`src/rtl/multicycle_datapath.sv`:
```
// Multi-cycle RV32I-subset datapath (add/sub/and/or/slt, addi, lw, sw, beq).
// One shared ALU serves PC increment, branch target, address and arithmetic.
// Ports:
//   clk          rising-edge clock
//   reset        synchronous active-high reset
//   pc           current program counter (byte address)
//   state        FSM state for debug (FETCH=0 .. HALT=5)
//   retire       one-cycle pulse per completed instruction
//   halted       high while the FSM sits in HALT
//   instr_count  retired-instruction counter (wraps)
module multicycle_datapath #(
  parameter int unsigned XLEN       = 32,
  parameter int unsigned REG_COUNT  = 32,
  parameter int unsigned IMEM_WORDS = 32,
  parameter int unsigned DMEM_WORDS = 32,
  parameter int unsigned RESET_PC   = 0
) (
  input  logic            clk,
  input  logic            reset,
  output logic [XLEN-1:0] pc,
  output logic [2:0]      state,
  output logic            retire,
  output logic            halted,
  output logic [31:0]     instr_count
);

  localparam int unsigned IAW = (IMEM_WORDS > 1) ? $clog2(IMEM_WORDS) : 1;
  localparam int unsigned DAW = (DMEM_WORDS > 1) ? $clog2(DMEM_WORDS) : 1;
  localparam int unsigned RAW = (REG_COUNT > 1) ? $clog2(REG_COUNT) : 1;

  localparam logic [2:0] FETCH     = 3'd0;
  localparam logic [2:0] DECODE    = 3'd1;
  localparam logic [2:0] EXECUTE   = 3'd2;
  localparam logic [2:0] MEMORY    = 3'd3;
  localparam logic [2:0] WRITEBACK = 3'd4;
  localparam logic [2:0] HALT      = 3'd5;

  localparam logic [2:0] OP_ADD = 3'd0;
  localparam logic [2:0] OP_SUB = 3'd1;
  localparam logic [2:0] OP_AND = 3'd2;
  localparam logic [2:0] OP_OR  = 3'd3;
  localparam logic [2:0] OP_SLT = 3'd4;

  logic [XLEN-1:0] imem [IMEM_WORDS];
  logic [XLEN-1:0] dmem [DMEM_WORDS];
  logic [XLEN-1:0] regs [REG_COUNT];

  logic [XLEN-1:0] ir, a, b, alu_out, mdr, old_pc;

  // Instruction fields
  logic [6:0] opcode, funct7;
  logic [4:0] rd, rs1, rs2;
  logic [2:0] funct3;
  assign opcode = ir[6:0];
  assign rd     = ir[11:7];
  assign funct3 = ir[14:12];
  assign rs1    = ir[19:15];
  assign rs2    = ir[24:20];
  assign funct7 = ir[31:25];

  // Instruction classification
  logic is_r, is_addi, is_lw, is_sw, is_beq, supported;
  always_comb begin
    is_r = 1'b0;
    if (opcode == 7'b0110011) begin
      if (funct7 == 7'b0000000)
        is_r = (funct3 == 3'b000) || (funct3 == 3'b111) ||
               (funct3 == 3'b110) || (funct3 == 3'b010);
      else if (funct7 == 7'b0100000)
        is_r = (funct3 == 3'b000);
    end
    is_addi   = (opcode == 7'b0010011) && (funct3 == 3'b000);
    is_lw     = (opcode == 7'b0000011) && (funct3 == 3'b010);
    is_sw     = (opcode == 7'b0100011) && (funct3 == 3'b010);
    is_beq    = (opcode == 7'b1100011) && (funct3 == 3'b000);
    supported = (ir != '0) && (is_r || is_addi || is_lw || is_sw || is_beq);
  end

  // Immediate generation for I, S and B formats
  logic [XLEN-1:0] imm_i, imm_s, imm_b, imm;
  assign imm_i = {{(XLEN-12){ir[31]}}, ir[31:20]};
  assign imm_s = {{(XLEN-12){ir[31]}}, ir[31:25], ir[11:7]};
  assign imm_b = {{(XLEN-13){ir[31]}}, ir[31], ir[7], ir[30:25], ir[11:8], 1'b0};
  assign imm   = is_sw ? imm_s : (is_beq ? imm_b : imm_i);

  // Shared ALU: operand selection depends on state and instruction class
  logic [XLEN-1:0] alu_a, alu_b, alu_res;
  logic [2:0]      alu_op;
  always_comb begin
    alu_a  = a;
    alu_b  = imm;
    alu_op = OP_ADD;
    if (state == FETCH) begin
      alu_a = pc;
      alu_b = XLEN'(4);
    end else if (is_beq) begin
      alu_a = old_pc;
      alu_b = imm_b;
    end else if (is_r) begin
      alu_b = b;
      case (funct3)
        3'b000:  alu_op = (funct7 == 7'b0100000) ? OP_SUB : OP_ADD;
        3'b111:  alu_op = OP_AND;
        3'b110:  alu_op = OP_OR;
        3'b010:  alu_op = OP_SLT;
        default: alu_op = OP_ADD;
      endcase
    end
    case (alu_op)
      OP_SUB:  alu_res = alu_a - alu_b;
      OP_AND:  alu_res = alu_a & alu_b;
      OP_OR:   alu_res = alu_a | alu_b;
      OP_SLT:  alu_res = XLEN'($signed(alu_a) < $signed(alu_b));
      default: alu_res = alu_a + alu_b;
    endcase
  end

  // Address range/alignment checks
  logic fetch_ok, mem_ok;
  assign fetch_ok = (pc[1:0] == 2'b00) && ((pc >> 2) < XLEN'(IMEM_WORDS));
  assign mem_ok   = (alu_out[1:0] == 2'b00) && ((alu_out >> 2) < XLEN'(DMEM_WORDS));

  // Register file read ports with x0 hardwired to zero
  logic [XLEN-1:0] rs1_val, rs2_val;
  always_comb begin
    rs1_val = '0;
    rs2_val = '0;
    if (rs1 != 5'd0 && 32'(rs1) < REG_COUNT) rs1_val = regs[rs1[RAW-1:0]];
    if (rs2 != 5'd0 && 32'(rs2) < REG_COUNT) rs2_val = regs[rs2[RAW-1:0]];
  end

  // Next-state and control decode
  logic [2:0] state_n;
  logic ir_ld, pc_we, ab_ld, alu_ld, mdr_ld, reg_we, dmem_we, retire_n;
  always_comb begin
    state_n  = state;
    ir_ld    = 1'b0;
    pc_we    = 1'b0;
    ab_ld    = 1'b0;
    alu_ld   = 1'b0;
    mdr_ld   = 1'b0;
    reg_we   = 1'b0;
    dmem_we  = 1'b0;
    retire_n = 1'b0;
    case (state)
      FETCH: begin
        if (fetch_ok) begin
          ir_ld   = 1'b1;
          pc_we   = 1'b1;
          state_n = DECODE;
        end else begin
          state_n = HALT;
        end
      end
      DECODE: begin
        if (supported) begin
          ab_ld   = 1'b1;
          state_n = EXECUTE;
        end else begin
          state_n = HALT;
        end
      end
      EXECUTE: begin
        if (is_beq) begin
          pc_we    = (a == b);
          retire_n = 1'b1;
          state_n  = FETCH;
        end else begin
          alu_ld  = 1'b1;
          state_n = (is_lw || is_sw) ? MEMORY : WRITEBACK;
        end
      end
      MEMORY: begin
        if (!mem_ok) begin
          state_n = HALT;
        end else if (is_sw) begin
          dmem_we  = 1'b1;
          retire_n = 1'b1;
          state_n  = FETCH;
        end else begin
          mdr_ld  = 1'b1;
          state_n = WRITEBACK;
        end
      end
      WRITEBACK: begin
        reg_we   = (rd != 5'd0) && (32'(rd) < REG_COUNT);
        retire_n = 1'b1;
        state_n  = FETCH;
      end
      HALT:    state_n = HALT;
      default: state_n = HALT;
    endcase
  end

  // State register and status outputs
  always_ff @(posedge clk) begin
    if (reset) begin
      state       <= FETCH;
      retire      <= 1'b0;
      halted      <= 1'b0;
      instr_count <= '0;
    end else begin
      state  <= state_n;
      retire <= retire_n;
      halted <= (state_n == HALT);
      if (retire_n) instr_count <= instr_count + 32'd1;
    end
  end

  // Datapath registers
  always_ff @(posedge clk) begin
    if (reset) begin
      pc      <= XLEN'(RESET_PC);
      old_pc  <= '0;
      ir      <= '0;
      a       <= '0;
      b       <= '0;
      alu_out <= '0;
      mdr     <= '0;
    end else begin
      if (ir_ld) begin
        ir     <= imem[pc[IAW+1:2]];
        old_pc <= pc;
      end
      if (pc_we)  pc      <= alu_res;
      if (ab_ld) begin
        a <= rs1_val;
        b <= rs2_val;
      end
      if (alu_ld) alu_out <= alu_res;
      if (mdr_ld) mdr     <= dmem[alu_out[DAW+1:2]];
    end
  end

  // Architectural storage writes; suppressed on a reset edge
  always_ff @(posedge clk) begin
    if (!reset && reg_we)  regs[rd[RAW-1:0]]      <= is_lw ? mdr : alu_out;
    if (!reset && dmem_we) dmem[alu_out[DAW+1:2]] <= b;
  end

endmodule

```
`config.mk`:
```
export PLATFORM = ihp-sg13g2
export DESIGN_NAME = multicycle_datapath
export DESIGN_NICKNAME = d
export VERILOG_FILES = /design/src/rtl/multicycle_datapath.sv
export SDC_FILE = /design/constraint.sdc
export NUM_CORES = 1
export LEC_CHECK = 0
export BUFFER_PORTS_ARGS = -buffer_cell sg13g2_buf_2
export CAP_MARGIN = 40
export CORE_MARGIN = 20
export CORE_UTILIZATION = 30
export CTS_BUF_LIST = sg13g2_buf_8
export DETAILED_ROUTE_END_ITERATION = 8
export PLACE_DENSITY = 0.6
export SLEW_MARGIN = 10
export SYNTH_ARGS = -nofsm -noshare
export SYNTH_HDL_FRONTEND = slang
export SYNTH_SLANG_ARGS = --single-unit
```
`constraint.sdc`:
```
create_clock -name clk -period 1.53 [get_ports clk]
set_input_delay 0.2295 -clock clk [delete_from_list [all_inputs] [get_ports clk]]
set_output_delay 0.2295 -clock clk [all_outputs]
set_load 0.05 [all_outputs]
```
; ---- Word level (Yosys, flattened, before mapping)
; Memories as Yosys holds them, arrays and structs flattened. A register that Yosys moved wholly into a read port is not among the register bits.
; Index checks and enable logic that the tools add are counted.
[word_totals]
latch_bits = 0
mem_bits_rw = 2048
memories = 2
mem_bits_ro = 0
in_bits = 2
elab_cells = 116
ff_bits = 229
out_inout_bits = 69
[op_classes]
n_reduce_logical = 27
div_mod_pow = 0
n_addsub = 3
shift = 0
magnitude_cmp = 3
eq_ne = 19
n_mul = 0
mux = 50
n_bitwise = 2
[mem_list]
columns = name, words, word_bits, rd, rd_ports_with_merged_regs, write_ports, line
row1 = dmem, 32, 32, 1, 1, 1, 45  ; logic [XLEN-1:0] dmem [DMEM_WORDS];
row2 = regs, 32, 32, 2, 2, 1, 46  ; logic [XLEN-1:0] regs [REG_COUNT];
[op_table]
columns = operator, n
row1 = $mux W32, 8
row2 = $pmux W32 S4, 1
row3 = $lt A30 B6 Y1 const B, 2
row4 = $add A32 B1 Y32 const B, 1
row5 = $add A32 B32 Y32, 1
row6 = $and A32 B32 Y32, 1
row7 = $eq A32 B32 Y1, 1
row8 = $lt A32 B32 Y1, 1
row9 = $or A32 B32 Y32, 1
row10 = $reduce_bool A32 Y1, 1
row11 = $sub A32 B32 Y32, 1
row12 = $mux W3, 9
row13 = $mux W5, 5
row14 = $mux W1, 23
row15 = $eq A7 B6 Y1 const B, 3
row16 = $eq A3 B2 Y1 const B, 5
row17 = $eq A3 B3 Y1 const B, 5
row18 = $pmux W3 S5, 1
row19 = $reduce_bool A5 Y1, 3
row20 = $pmux W3 S4, 1
row21 = $logic_and A1 B1 Y1, 9
row22 = $logic_or A1 B1 Y1, 8
row23 = $eq A7 B2 Y1 const B, 1
row24 = $eq A7 B5 Y1 const B, 1
row25 = other kinds (8), 11

; ---- Depth between registers and ports, before layout
; Gate-level depths: netlist (run 1).
[logic_depth]
word_depth = 14
depth_mapped = 7

; ---- Least setup slack after synthesis (run 1)
; OpenSTA, ideal clock, no wires.
[synth_path]
path_kind = register to register
from = register instr_count[6]
to = register instr_count[23]
t_arrival_ps = 1234
slack_ps = 173
required_ps = 1407
path_buffers = 1
path_stages_with_launch = 7
cell_sequence = dfrbpq_1 -> nand4_1 -> nor4_2 -> buf_2 -> nand4_1 -> xor2_1 -> nor2_1
[synth_via]
elab_chain_cells = 1
[synth_rtl]
columns = element, line
row1 = start: declaration, 24  ; output logic [31:0] instr_count
row2 = start signal: assignment, 206  ; if (retire_n) instr_count <= instr_count + 32'd1;
row3 = $add A32 B1 Y32, 206
; No other way between the ends.
; A chain may end at the register's enable or synchronous reset.

; ---- Worst setup path in the final report (run 1)
[layout_path]
from = register instr_count[7]
to = register instr_count[24]
; Same word-level chain as after synthesis.

==> results of run 1 <==
-- cell usage after synthesis, types with 2 or more instances --
cell / n / area [µm²]
nand3_1: 13 / 118
dfrbpq_1: 65 / 3180
o21ai_1: 10 / 90.7
nand2_1: 12 / 87.1
xor2_1: 19 / 276
nand4_1: 10 / 109
inv_1: 4 / 21.8
nor4_1: 8 / 87.1
and3_1: 2 / 25.4
xnor2_1: 7 / 102
buf_2: 2 / 18.1
or3_1: 8 / 102
nor3_1: 2 / 18.1
nor2b_1: 25 / 227
and2_1: 8 / 72.6
a21oi_1: 10 / 90.7
buf_1: 13 / 94.3
and4_1: 3 / 43.5
nor2_1: 36 / 261
-- metrics by stage --
stage / hold WS [ps] / setup slack, ps / area, µm² / cells
floorplan: 420 / 173 / 5600 / 330
global placement: 278 / 174 / 6250 / 403
detailed placement: 278 / 107 / 6250 / 403
CTS: 201 / 90.0 / 6740 / 435
global route: 210 / 2.90 / 6740 / 435
finish: 205 / 146 / 6740 / 435
-- flip-flops by register name (all words and copies together), names as in the netlist --
| register | flops |
|---|---|
| instr_count | 32 |
| pc | 30 |
| state | 2 |
| retire | 1 |
-- where the power goes --
part | internal [mW] | switching, mW
Combinational | 0.0274 | 0.0880
Clock | 0.836 | 0.512
Sequential | 2.31 | 0.00632
Total | 3.18 | 0.606
-- worst min path at each step --
stage	start	end	slack, ps	depth (start not counted)
finish	reset	state[0]$_SDFF_PP0_	210	2
detailed placement	pc[25]$_SDFFE_PP0P_	pc[25]$_SDFFE_PP0P_	280	1
global route	reset	state[0]$_SDFF_PP0_	210	2
global placement	pc[30]$_SDFFE_PP0P_	pc[30]$_SDFFE_PP0P_	280	1
floorplan	pc[27]$_SDFFE_PP0P_	pc[27]$_SDFFE_PP0P_	420	1
CTS	reset	state[0]$_SDFF_PP0_	200	2
-- logic make-up after synthesis --
| kind of cell | Yosys count |
|---|---|
| AOI/OAI and AO/OA | 21 |
| xor gates and xnor gates | 26 |
| DFF | 65 |
| buffers and inverters | 19 |
| other | 2 |
| muxes | 1 |
| and+or+nand+nor | 130 |
-- metal layers --
| metal | up-vias | share of wire, % | track usage [%] |
|---|---|---|---|
| Metal1 | 1200 | - | - |
| Metal2 | 865 | 55 | 11.8 |
| Metal3 | 17 | 45 | 7.64 |
| Metal4 | 0 | 0.68 | 0 |
| Metal5 | - | 0 | 0 |
-- area by class of cell --
class	count	area share, %
tie	68	7.32
sequential	65	47.3
timing repair buffer	88	11.3
inverter	4	0.323
clock inverter	15	1.21
clock buffer	17	5.95
multi-input combinational	178	26.6
==> results_dict.tcl, run 1 <==
set metrics [dict create \
    status "finished, violations left" \
    failed_checks "max-fanout violations" \
    cts.reportedPaths.clkPinSlew_ps 30 \
    path_cells "nand4_1 -> nor4_2 -> buf_1 -> nand3_1 -> or3_1 -> a21oi_1" \
    drcViolationCount 0 \
    drtIter0Drc 68 \
    synth_cells 264 \
    synth_xor_xnor_area_share_pct 7.36 \
    p_leak_nw 618 \
    crit_path_start "instr_count[7]$_SDFFE_PP0P_" \
    htreeDepth 4 \
    r2r_cells 6 \
    crit_required_ps 1630 \
    cpLargestDelayFamily "simple AND/OR/NAND/NOR gates" \
    multi_input_area_um2 1790 \
    powerDensity_nw_per_um2 562 \
    fmax_mhz 722 \
    slew_headroom_pct 87.3 \
    seq_area_um2 3180 \
    critPathBufInv 1 \
    max_cap_violations 0 \
    n_antenna_cell 0 \
    via_per_inst 4.79 \
    syn2layout_area_growth_pct 31.5 \
    grt_overflow 0 \
    period_needed_ps 1380 \
    drv_fanout 1 \
    fillCellCount 1027 \
    vias 2082 \
    drt-pass1-iter-count 4 \
    yosys.area_share.simple_pct 23.5 \
    grt_pass1_wl_um 14800 \
    cp_data_arrival_time_ps 1480 \
    synth_comb_area_leader "simple AND/OR/NAND/NOR gates" \
    row_count 33 \
    cts_buffers 17 \
    gp_congestion 0.524 \
    totalWireLength_um 9520 \
    mostFrequentLayoutCell "buf_2" \
    clk_latency_ps 230 \
    wl_metal2_um 5200 \
    layout.nets 424 \
    cts_root_buffer "buf_8" \
    synth_area_um2 5130 \
    drive_gt1_share_pct 20.5 \
    period_share_pct 90.5 \
    ys_ff_latch 65 \
    max_stage_delay_ps 250 \
    ios 71 \
    initial_core_util_pct 31.6 \
    clock_path_buffers 2 \
    n_tap_cell 0 \
    mostFrequentLayoutCells "69 x buf_2, 65 x dfrbpq_1, 65 x tiehi" \
    fp.dieW_um 171 \
    route.metal4.wl_um 65 \
    peakVddDrop_v 0.0127 \
    hold_buffers 0 \
    utilization_pct 41.5 \
    ys_types 26 \
    hold_viol_final 0 \
    grt_pass1_vias 2236 \
    antenna_left 0 \
    die-area_um2 29100 \
    setup_tns_ps 0 \
    seq_area_frac_synth_pct 62.1 \
    ctsResizeCount 0 \
    setup_viol 0 \
    drt-wirelength-per-cell_um 21.9 \
    finalMaxSlewViolations 0 \
    antenna_found_initial 0 \
    grt_max_degree 17 \
    crit_end "instr_count[24]$_SDFFE_PP0P_" \
    r2r_slack_ps 150 \
    r2r_end "instr_count[24]$_SDFFE_PP0P_" \
    crit_cells 6 \
    port-buffer-count 67 \
    synth_compound_gate_area_share_pct 3.79 \
    crit_type "flip-flop to flip-flop" \
    cp_max_fo 7 \
    core_area_um2 16200 \
    syn_avg_cell_area_um2 19.4 \
    cts_setup_buffers 0 \
    cts.sinks 65 \
    hold_class "primary input to flip-flop" \
    hpwl_um 7350 \
    finalPower_mw 3.79 \
    worst_pin_slew_ps 318 \
    worstReg2RegStart "instr_count[7]$_SDFFE_PP0P_" \
    cp-end-kind "flip-flop" \
    ys.flop_type "dfrbpq_1" \
    yosys_warnings 2 \
    muxShareOfSynthArea_pct 0.354 \
    die_h_um 171 \
    cpMaxStageDelayCell "nand3_1" \
    cts_tree "built" \
    grt_usage_pct 4.74 \
    metal3_length_um 4260 \
    worst_setup_path_start_kind "flip-flop" \
    skew_ps 4.74 \
    rsz0062_at_grt "no" \
]
No activity file was read; power rests on OpenSTA's default activity.
==> run 2: changes to the inputs <==
--- a/config.mk
+++ b/config.mk
@@ -7,11 +7,10 @@
 export LEC_CHECK = 0
 export BUFFER_PORTS_ARGS = -buffer_cell sg13g2_buf_2
 export CAP_MARGIN = 40
-export CORE_MARGIN = 20
 export CORE_UTILIZATION = 30
 export CTS_BUF_LIST = sg13g2_buf_8
 export DETAILED_ROUTE_END_ITERATION = 8
-export PLACE_DENSITY = 0.6
+export PLACE_DENSITY = 0.55
 export SLEW_MARGIN = 10
 export SYNTH_ARGS = -nofsm -noshare
 export SYNTH_HDL_FRONTEND = slang
==> run 2 against run 1 <==
Against the previous run:
- the run still ends with max-fanout violations unresolved
- clock-buffer cell count stayed put
- sequential cell count stayed put
- sequential share of layout area is 0.10 points lower
- maximum frequency is 4.5% higher
- sequential power hardly changed
- global-route usage hardly changed
- clock power hardly changed
- final area is 0.22% higher
- critical path depth is 2 higher
- combinational power hardly changed
==> results_dict.tcl, run 2 (synthesis results as in run 1) <==
set metrics [dict create \
    hpwl_um 6990 \
    layout.nets 424 \
    crit_path_start "instr_count[1]$_SDFFE_PP0P_" \
    regMostFlops "instr_count" \
    drive_gt1_share_pct 20.5 \
    gp_congestion 0.503 \
    drcViolationCount 0 \
    crit_end "instr_count[14]$_SDFFE_PP0P_" \
    finalPower_mw 3.77 \
    mostFrequentLayoutCells "68 x buf_2, 65 x dfrbpq_1, 65 x tiehi" \
    failed_checks "max-fanout violations" \
    period_needed_ps 1330 \
    clock_path_buffers 2 \
    r2r_slack_ps 200 \
    totalWireLength_um 8990 \
    grt_pass1_vias 2274 \
    n_tap_cell 0 \
    initial_core_util_pct 30.7 \
    clk_latency_ps 220 \
    cts.reportedPaths.clkPinSlew_ps 30 \
    slew_headroom_pct 87.4 \
    p_leak_nw 648 \
    r2r_cells 8 \
    cp_data_arrival_time_ps 1420 \
    antenna_left 0 \
    setup_viol 0 \
    cp-end-kind "flip-flop" \
    cts_tree "built" \
    worstReg2RegStart "instr_count[1]$_SDFFE_PP0P_" \
    grt_pass1_wl_um 14700 \
    vias 2080 \
    dpl_cell_area_um2 6270 \
    fp.dieW_um 166 \
    finalMaxSlewViolations 0 \
    fmax_mhz 755 \
    top_regs "instr_count x32, pc x30, state x2" \
    largest_reg_flops 32 \
    drt-wirelength-per-cell_um 20.7 \
    ios 71 \
    row_count 34 \
    dpl_worst_slack_ps 157 \
    cts_setup_buffers 0 \
    rsz0062_at_grt "no" \
    crit_type "flip-flop to flip-flop" \
    hold_viol_final 0 \
    whs_ps 207 \
    utilization_pct 40.4 \
    holdPathStages 2 \
    core_area_um2 16700 \
    htreeDepth 4 \
    place_inst 403 \
    n_antenna_cell 0 \
    hold_class "primary input to flip-flop" \
    mostFrequentLayoutCell "buf_2" \
    fin_area_um2 6750 \
    die-area_um2 27500 \
    syn2layout_area_growth_pct 31.8 \
    powerDensity_nw_per_um2 559 \
    skew_ps 2.09 \
    drt-pass1-iter-count 4 \
    peakVddDrop_v 0.00814 \
    crit_required_ps 1630 \
    fin_ws_ps 205 \
    drtIter0Drc 117 \
    cp_max_fo 7 \
    worst_pin_slew_ps 317 \
    port-buffer-count 67 \
    via_per_inst 4.78 \
    cts.sinks 65 \
    stdcell_count 435 \
    max_cap_violations 0 \
    antenna_found_initial 0 \
    grt_usage_pct 4.74 \
    worst_setup_path_start_kind "flip-flop" \
    grt_overflow 0 \
    cts_root_buffer "buf_8" \
    r2r_end "instr_count[14]$_SDFFE_PP0P_" \
    status "finished, violations left" \
    die_h_um 166 \
    drv_fanout 1 \
    period_share_pct 86.6 \
    grt_max_degree 17 \
    setup_tns_ps 0 \
    cts_buffers 17 \
]
==> run 2: cell types whose count changed in the layout (fill, tap and decap cells not counted) <==
cell / previous run / this run
buf_8: 17 / 18
buf_2: 69 / 68
==> run 2: timing repair <==
action	4_1_cts	5_1_grt
setup endpoints to repair	0	2
hold buffers	0	0
resized for setup	0	1
==> run 2: where the power goes <==
part	total, mW	internal [mW]	switching (mW)
clock network	1.34	0.836	0.502
registers	2.32	2.32	0.00663
logic	0.112	0.0264	0.0859
total	3.77	3.18	0.594
==> run 2: worst min path at each step <==
stage	startpoint	to	slack (ps)
detailed placement	pc[23]$_SDFFE_PP0P_	pc[23]$_SDFFE_PP0P_	280
global placement	pc[29]$_SDFFE_PP0P_	pc[29]$_SDFFE_PP0P_	280
CTS	reset	state[0]$_SDFF_PP0_	200
finish	reset	state[0]$_SDFF_PP0_	210
global route	reset	state[0]$_SDFF_PP0_	200
floorplan	pc[27]$_SDFFE_PP0P_	pc[27]$_SDFFE_PP0P_	420
==> run 2: area by class of cell <==
cell class,instances,area (µm²)
Tie cell,68,494
Clock buffer,17,401
Fill cell,1058,9960
Sequential cell,65,3180
Multi-Input combinational cell,178,1790
Inverter,4,21.8
Clock inverter,15,81.6
Timing Repair Buffer,88,778
==> run 2: metal layers <==
metal | GRT usage [%] | up-vias | wire length [µm]
Metal1 | - | 1201 | -
Metal2 | 11.3 | 875 | 4780
Metal3 | 8.02 | 4 | 4210
Metal4 | 0 | 0 | 8
Metal5 | 0 | - | 0
==> run 2: worst max-delay path, cell delays in order, from the launching register on <==
cell	delay (ps)
dfrbpq_1	220
nand3_1	160
nor4_2	220
buf_2	160
buf_8	90
buf_1	90
nand3_1	100
xor2_1	120
nor2_1	50
==> run 3: changes to the inputs <==
--- a/config.mk
+++ b/config.mk
@@ -5,12 +5,12 @@
 export SDC_FILE = /design/constraint.sdc
 export NUM_CORES = 1
 export LEC_CHECK = 0
-export BUFFER_PORTS_ARGS = -buffer_cell sg13g2_buf_2
 export CAP_MARGIN = 40
 export CORE_UTILIZATION = 30
 export CTS_BUF_LIST = sg13g2_buf_8
 export DETAILED_ROUTE_END_ITERATION = 8
-export PLACE_DENSITY = 0.55
+export DONT_BUFFER_PORTS = 1
+export PLACE_DENSITY = 0.41
 export SLEW_MARGIN = 10
 export SYNTH_ARGS = -nofsm -noshare
 export SYNTH_HDL_FRONTEND = slang
==> run 3 against run 2 <==
Against the previous run:
- the run still ends with max-fanout violations unresolved
- via count is 3.8% lower
- final area decreased by 4.7%
- clock skew grew 4.2 ps
- largest cell class unchanged
- power shrank 0.36%
- largest power group unchanged
- clock-buffer cell count did not move
- die area is the same
- maximum frequency shrank 2.3%
- critical path depth is 1 lower
- hold slack got worse by 150 ps
- register-to-register slack got worse by 30 ps
- global-route usage is 0.10 points higher
- non-clock buffer count shrank 25
==> results_dict.tcl, run 3 (synthesis results as in run 1) <==
set metrics [dict create \
    peakVddDrop_v 0.00437 \
    antenna_found_initial 0 \
    initial_core_util_pct 30.7 \
    core_area_um2 16700 \
    cts.reportedPaths.clkPinSlew_ps 30 \
    htreeDepth 4 \
    layout.nets 399 \
    fin_ws_ps 174 \
    grt_pass1_wl_um 14700 \
    drv_fanout 1 \
    drcViolationCount 0 \
    hpwl_um 6880 \
    n_antenna_cell 0 \
    cts_setup_buffers 0 \
    top_regs "instr_count x32, pc x30, state x2" \
    grt_overflow 0 \
    cp_data_arrival_time_ps 1460 \
    fmax_mhz 737 \
    use_metal2_pct 11.5 \
    cpMaxStageDelayCell "and4_1" \
    largest_reg_flops 32 \
    setup_viol 0 \
    hold_class "primary input to flip-flop" \
    vias 2000 \
    holdPathStages 1 \
    clk_latency_ps 220 \
    n_tap_cell 0 \
    dpl_cell_area_um2 5950 \
    drive_gt1_share_pct 5.37 \
    path_cells "and2_1 -> and4_1 -> nand4_1 -> buf_1 -> buf_1 -> o21ai_1 -> a21oi_1" \
    hold_buffers 0 \
    r2r_end "instr_count[28]$_SDFFE_PP0P_" \
    r2r_cells 7 \
    fin_area_um2 6440 \
    max_cap_violations 0 \
    whs_ps 61.7 \
    mostFrequentLayoutCells "65 x dfrbpq_1, 65 x tiehi, 61 x buf_1" \
    top_usage_layer "Metal2" \
    cp_max_fo 8 \
    use_metal3_pct 8.26 \
    die-area_um2 27500 \
    cts_tree "built" \
    status "finished, violations left" \
    worst_setup_path_start_kind "flip-flop" \
    dpl_worst_slack_ps 164 \
    r2r_slack_ps 170 \
    syn2layout_area_growth_pct 25.6 \
    utilization_pct 38.5 \
    max_stage_delay_ps 290 \
    antenna_left 0 \
    clock_path_buffers 2 \
    crit_required_ps 1630 \
    period_share_pct 88.6 \
    port-buffer-count 0 \
    powerDensity_nw_per_um2 584 \
    via_per_inst 4.88 \
    place_inst 378 \
    die_h_um 166 \
    grt_pass1_vias 2163 \
    min_from "reset" \
    slew_headroom_pct 87.5 \
    use_metal4_pct 0 \
    drt-wirelength-per-cell_um 22.6 \
    hold_viol_final 0 \
    grt_max_degree 64 \
    regMostFlops "instr_count" \
    gp_congestion 0.497 \
    ios 71 \
    failed_checks "max-fanout violations" \
    p_leak_nw 661 \
    drtIter0Drc 60 \
    stdcell_count 410 \
    period_needed_ps 1360 \
    skew_ps 6.27 \
    row_count 34 \
    crit_type "flip-flop to flip-flop" \
    cts_buffers 17 \
    ctsResizeCount 0 \
    fp.dieW_um 166 \
    cts.sinks 65 \
    rsz0062_at_grt "no" \
    drt-pass1-iter-count 4 \
    crit_top_cell "buf_1" \
    holdPathEnd "instr_count[30]$_SDFFE_PP0P_" \
    totalWireLength_um 9260 \
    finalMaxSlewViolations 0 \
    setup_tns_ps 0 \
    cp-end-kind "flip-flop" \
    worst_pin_slew_ps 314 \
    grt_usage_pct 4.84 \
    finalPower_mw 3.76 \
    cts_root_buffer "buf_8" \
    worstReg2RegStart "instr_count[11]$_SDFFE_PP0P_" \
]
## run 3: cell types whose count changed in the layout (fill, tap and decap cells not counted), sizes merged
cell	before	now
buf	105	80
## run 3: per-layer routing
| layer | vias up | routed length, µm | part of all wire [%] |
|---|---|---|---|
| Metal1 | 1154 | - | - |
| Metal2 | 844 | 4970 | 54 |
| Metal3 | 2 | 4290 | 46 |
| Metal4 | 0 | 1 | 0.011 |
| Metal5 | - | 0 | 0 |
## run 3: power by group
group	total [mW]	internal, mW	switching [mW]
Sequential	2.32	2.31	0.00898
Clock	1.35	0.836	0.515
Combinational	0.0835	0.0166	0.0669
Total	3.76	3.17	0.591
## run 3: worst max-delay path by stage
| stage | from | end | slack, ps | cells after the start |
|---|---|---|---|---|
| after detailed placement | instr_count[11]$_SDFFE_PP0P_ | instr_count[28]$_SDFFE_PP0P_ | 160 | 7 |
| after global placement | instr_count[11]$_SDFFE_PP0P_ | instr_count[28]$_SDFFE_PP0P_ | 160 | 7 |
| final | instr_count[11]$_SDFFE_PP0P_ | instr_count[28]$_SDFFE_PP0P_ | 170 | 7 |
| after global routing | instr_count[8]$_SDFFE_PP0P_ | instr_count[25]$_SDFFE_PP0P_ | 2 | 6 |
| after CTS | instr_count[11]$_SDFFE_PP0P_ | instr_count[28]$_SDFFE_PP0P_ | 140 | 7 |
| after floorplan | instr_count[6]$_SDFFE_PP0P_ | instr_count[23]$_SDFFE_PP0P_ | 170 | 6 |
## run 3: layout make-up
cell class                 count  area (µm²)
sequential                    65        3180
timing repair buffer          63         461
inverter                       4        21.8
clock buffer                  17         401
multi-input combinational    178        1790
tie                           68         494
fill                        1081       10300
clock inverter                15        81.6
## run 3: critical path, delay by kind of cell (launching register included)
family	cells	cell delay (ps)
and+or+nand+nor	3	610
DFF	1	180
AOI/OAI and AO/OA	2	160
buffers and inverters	2	280
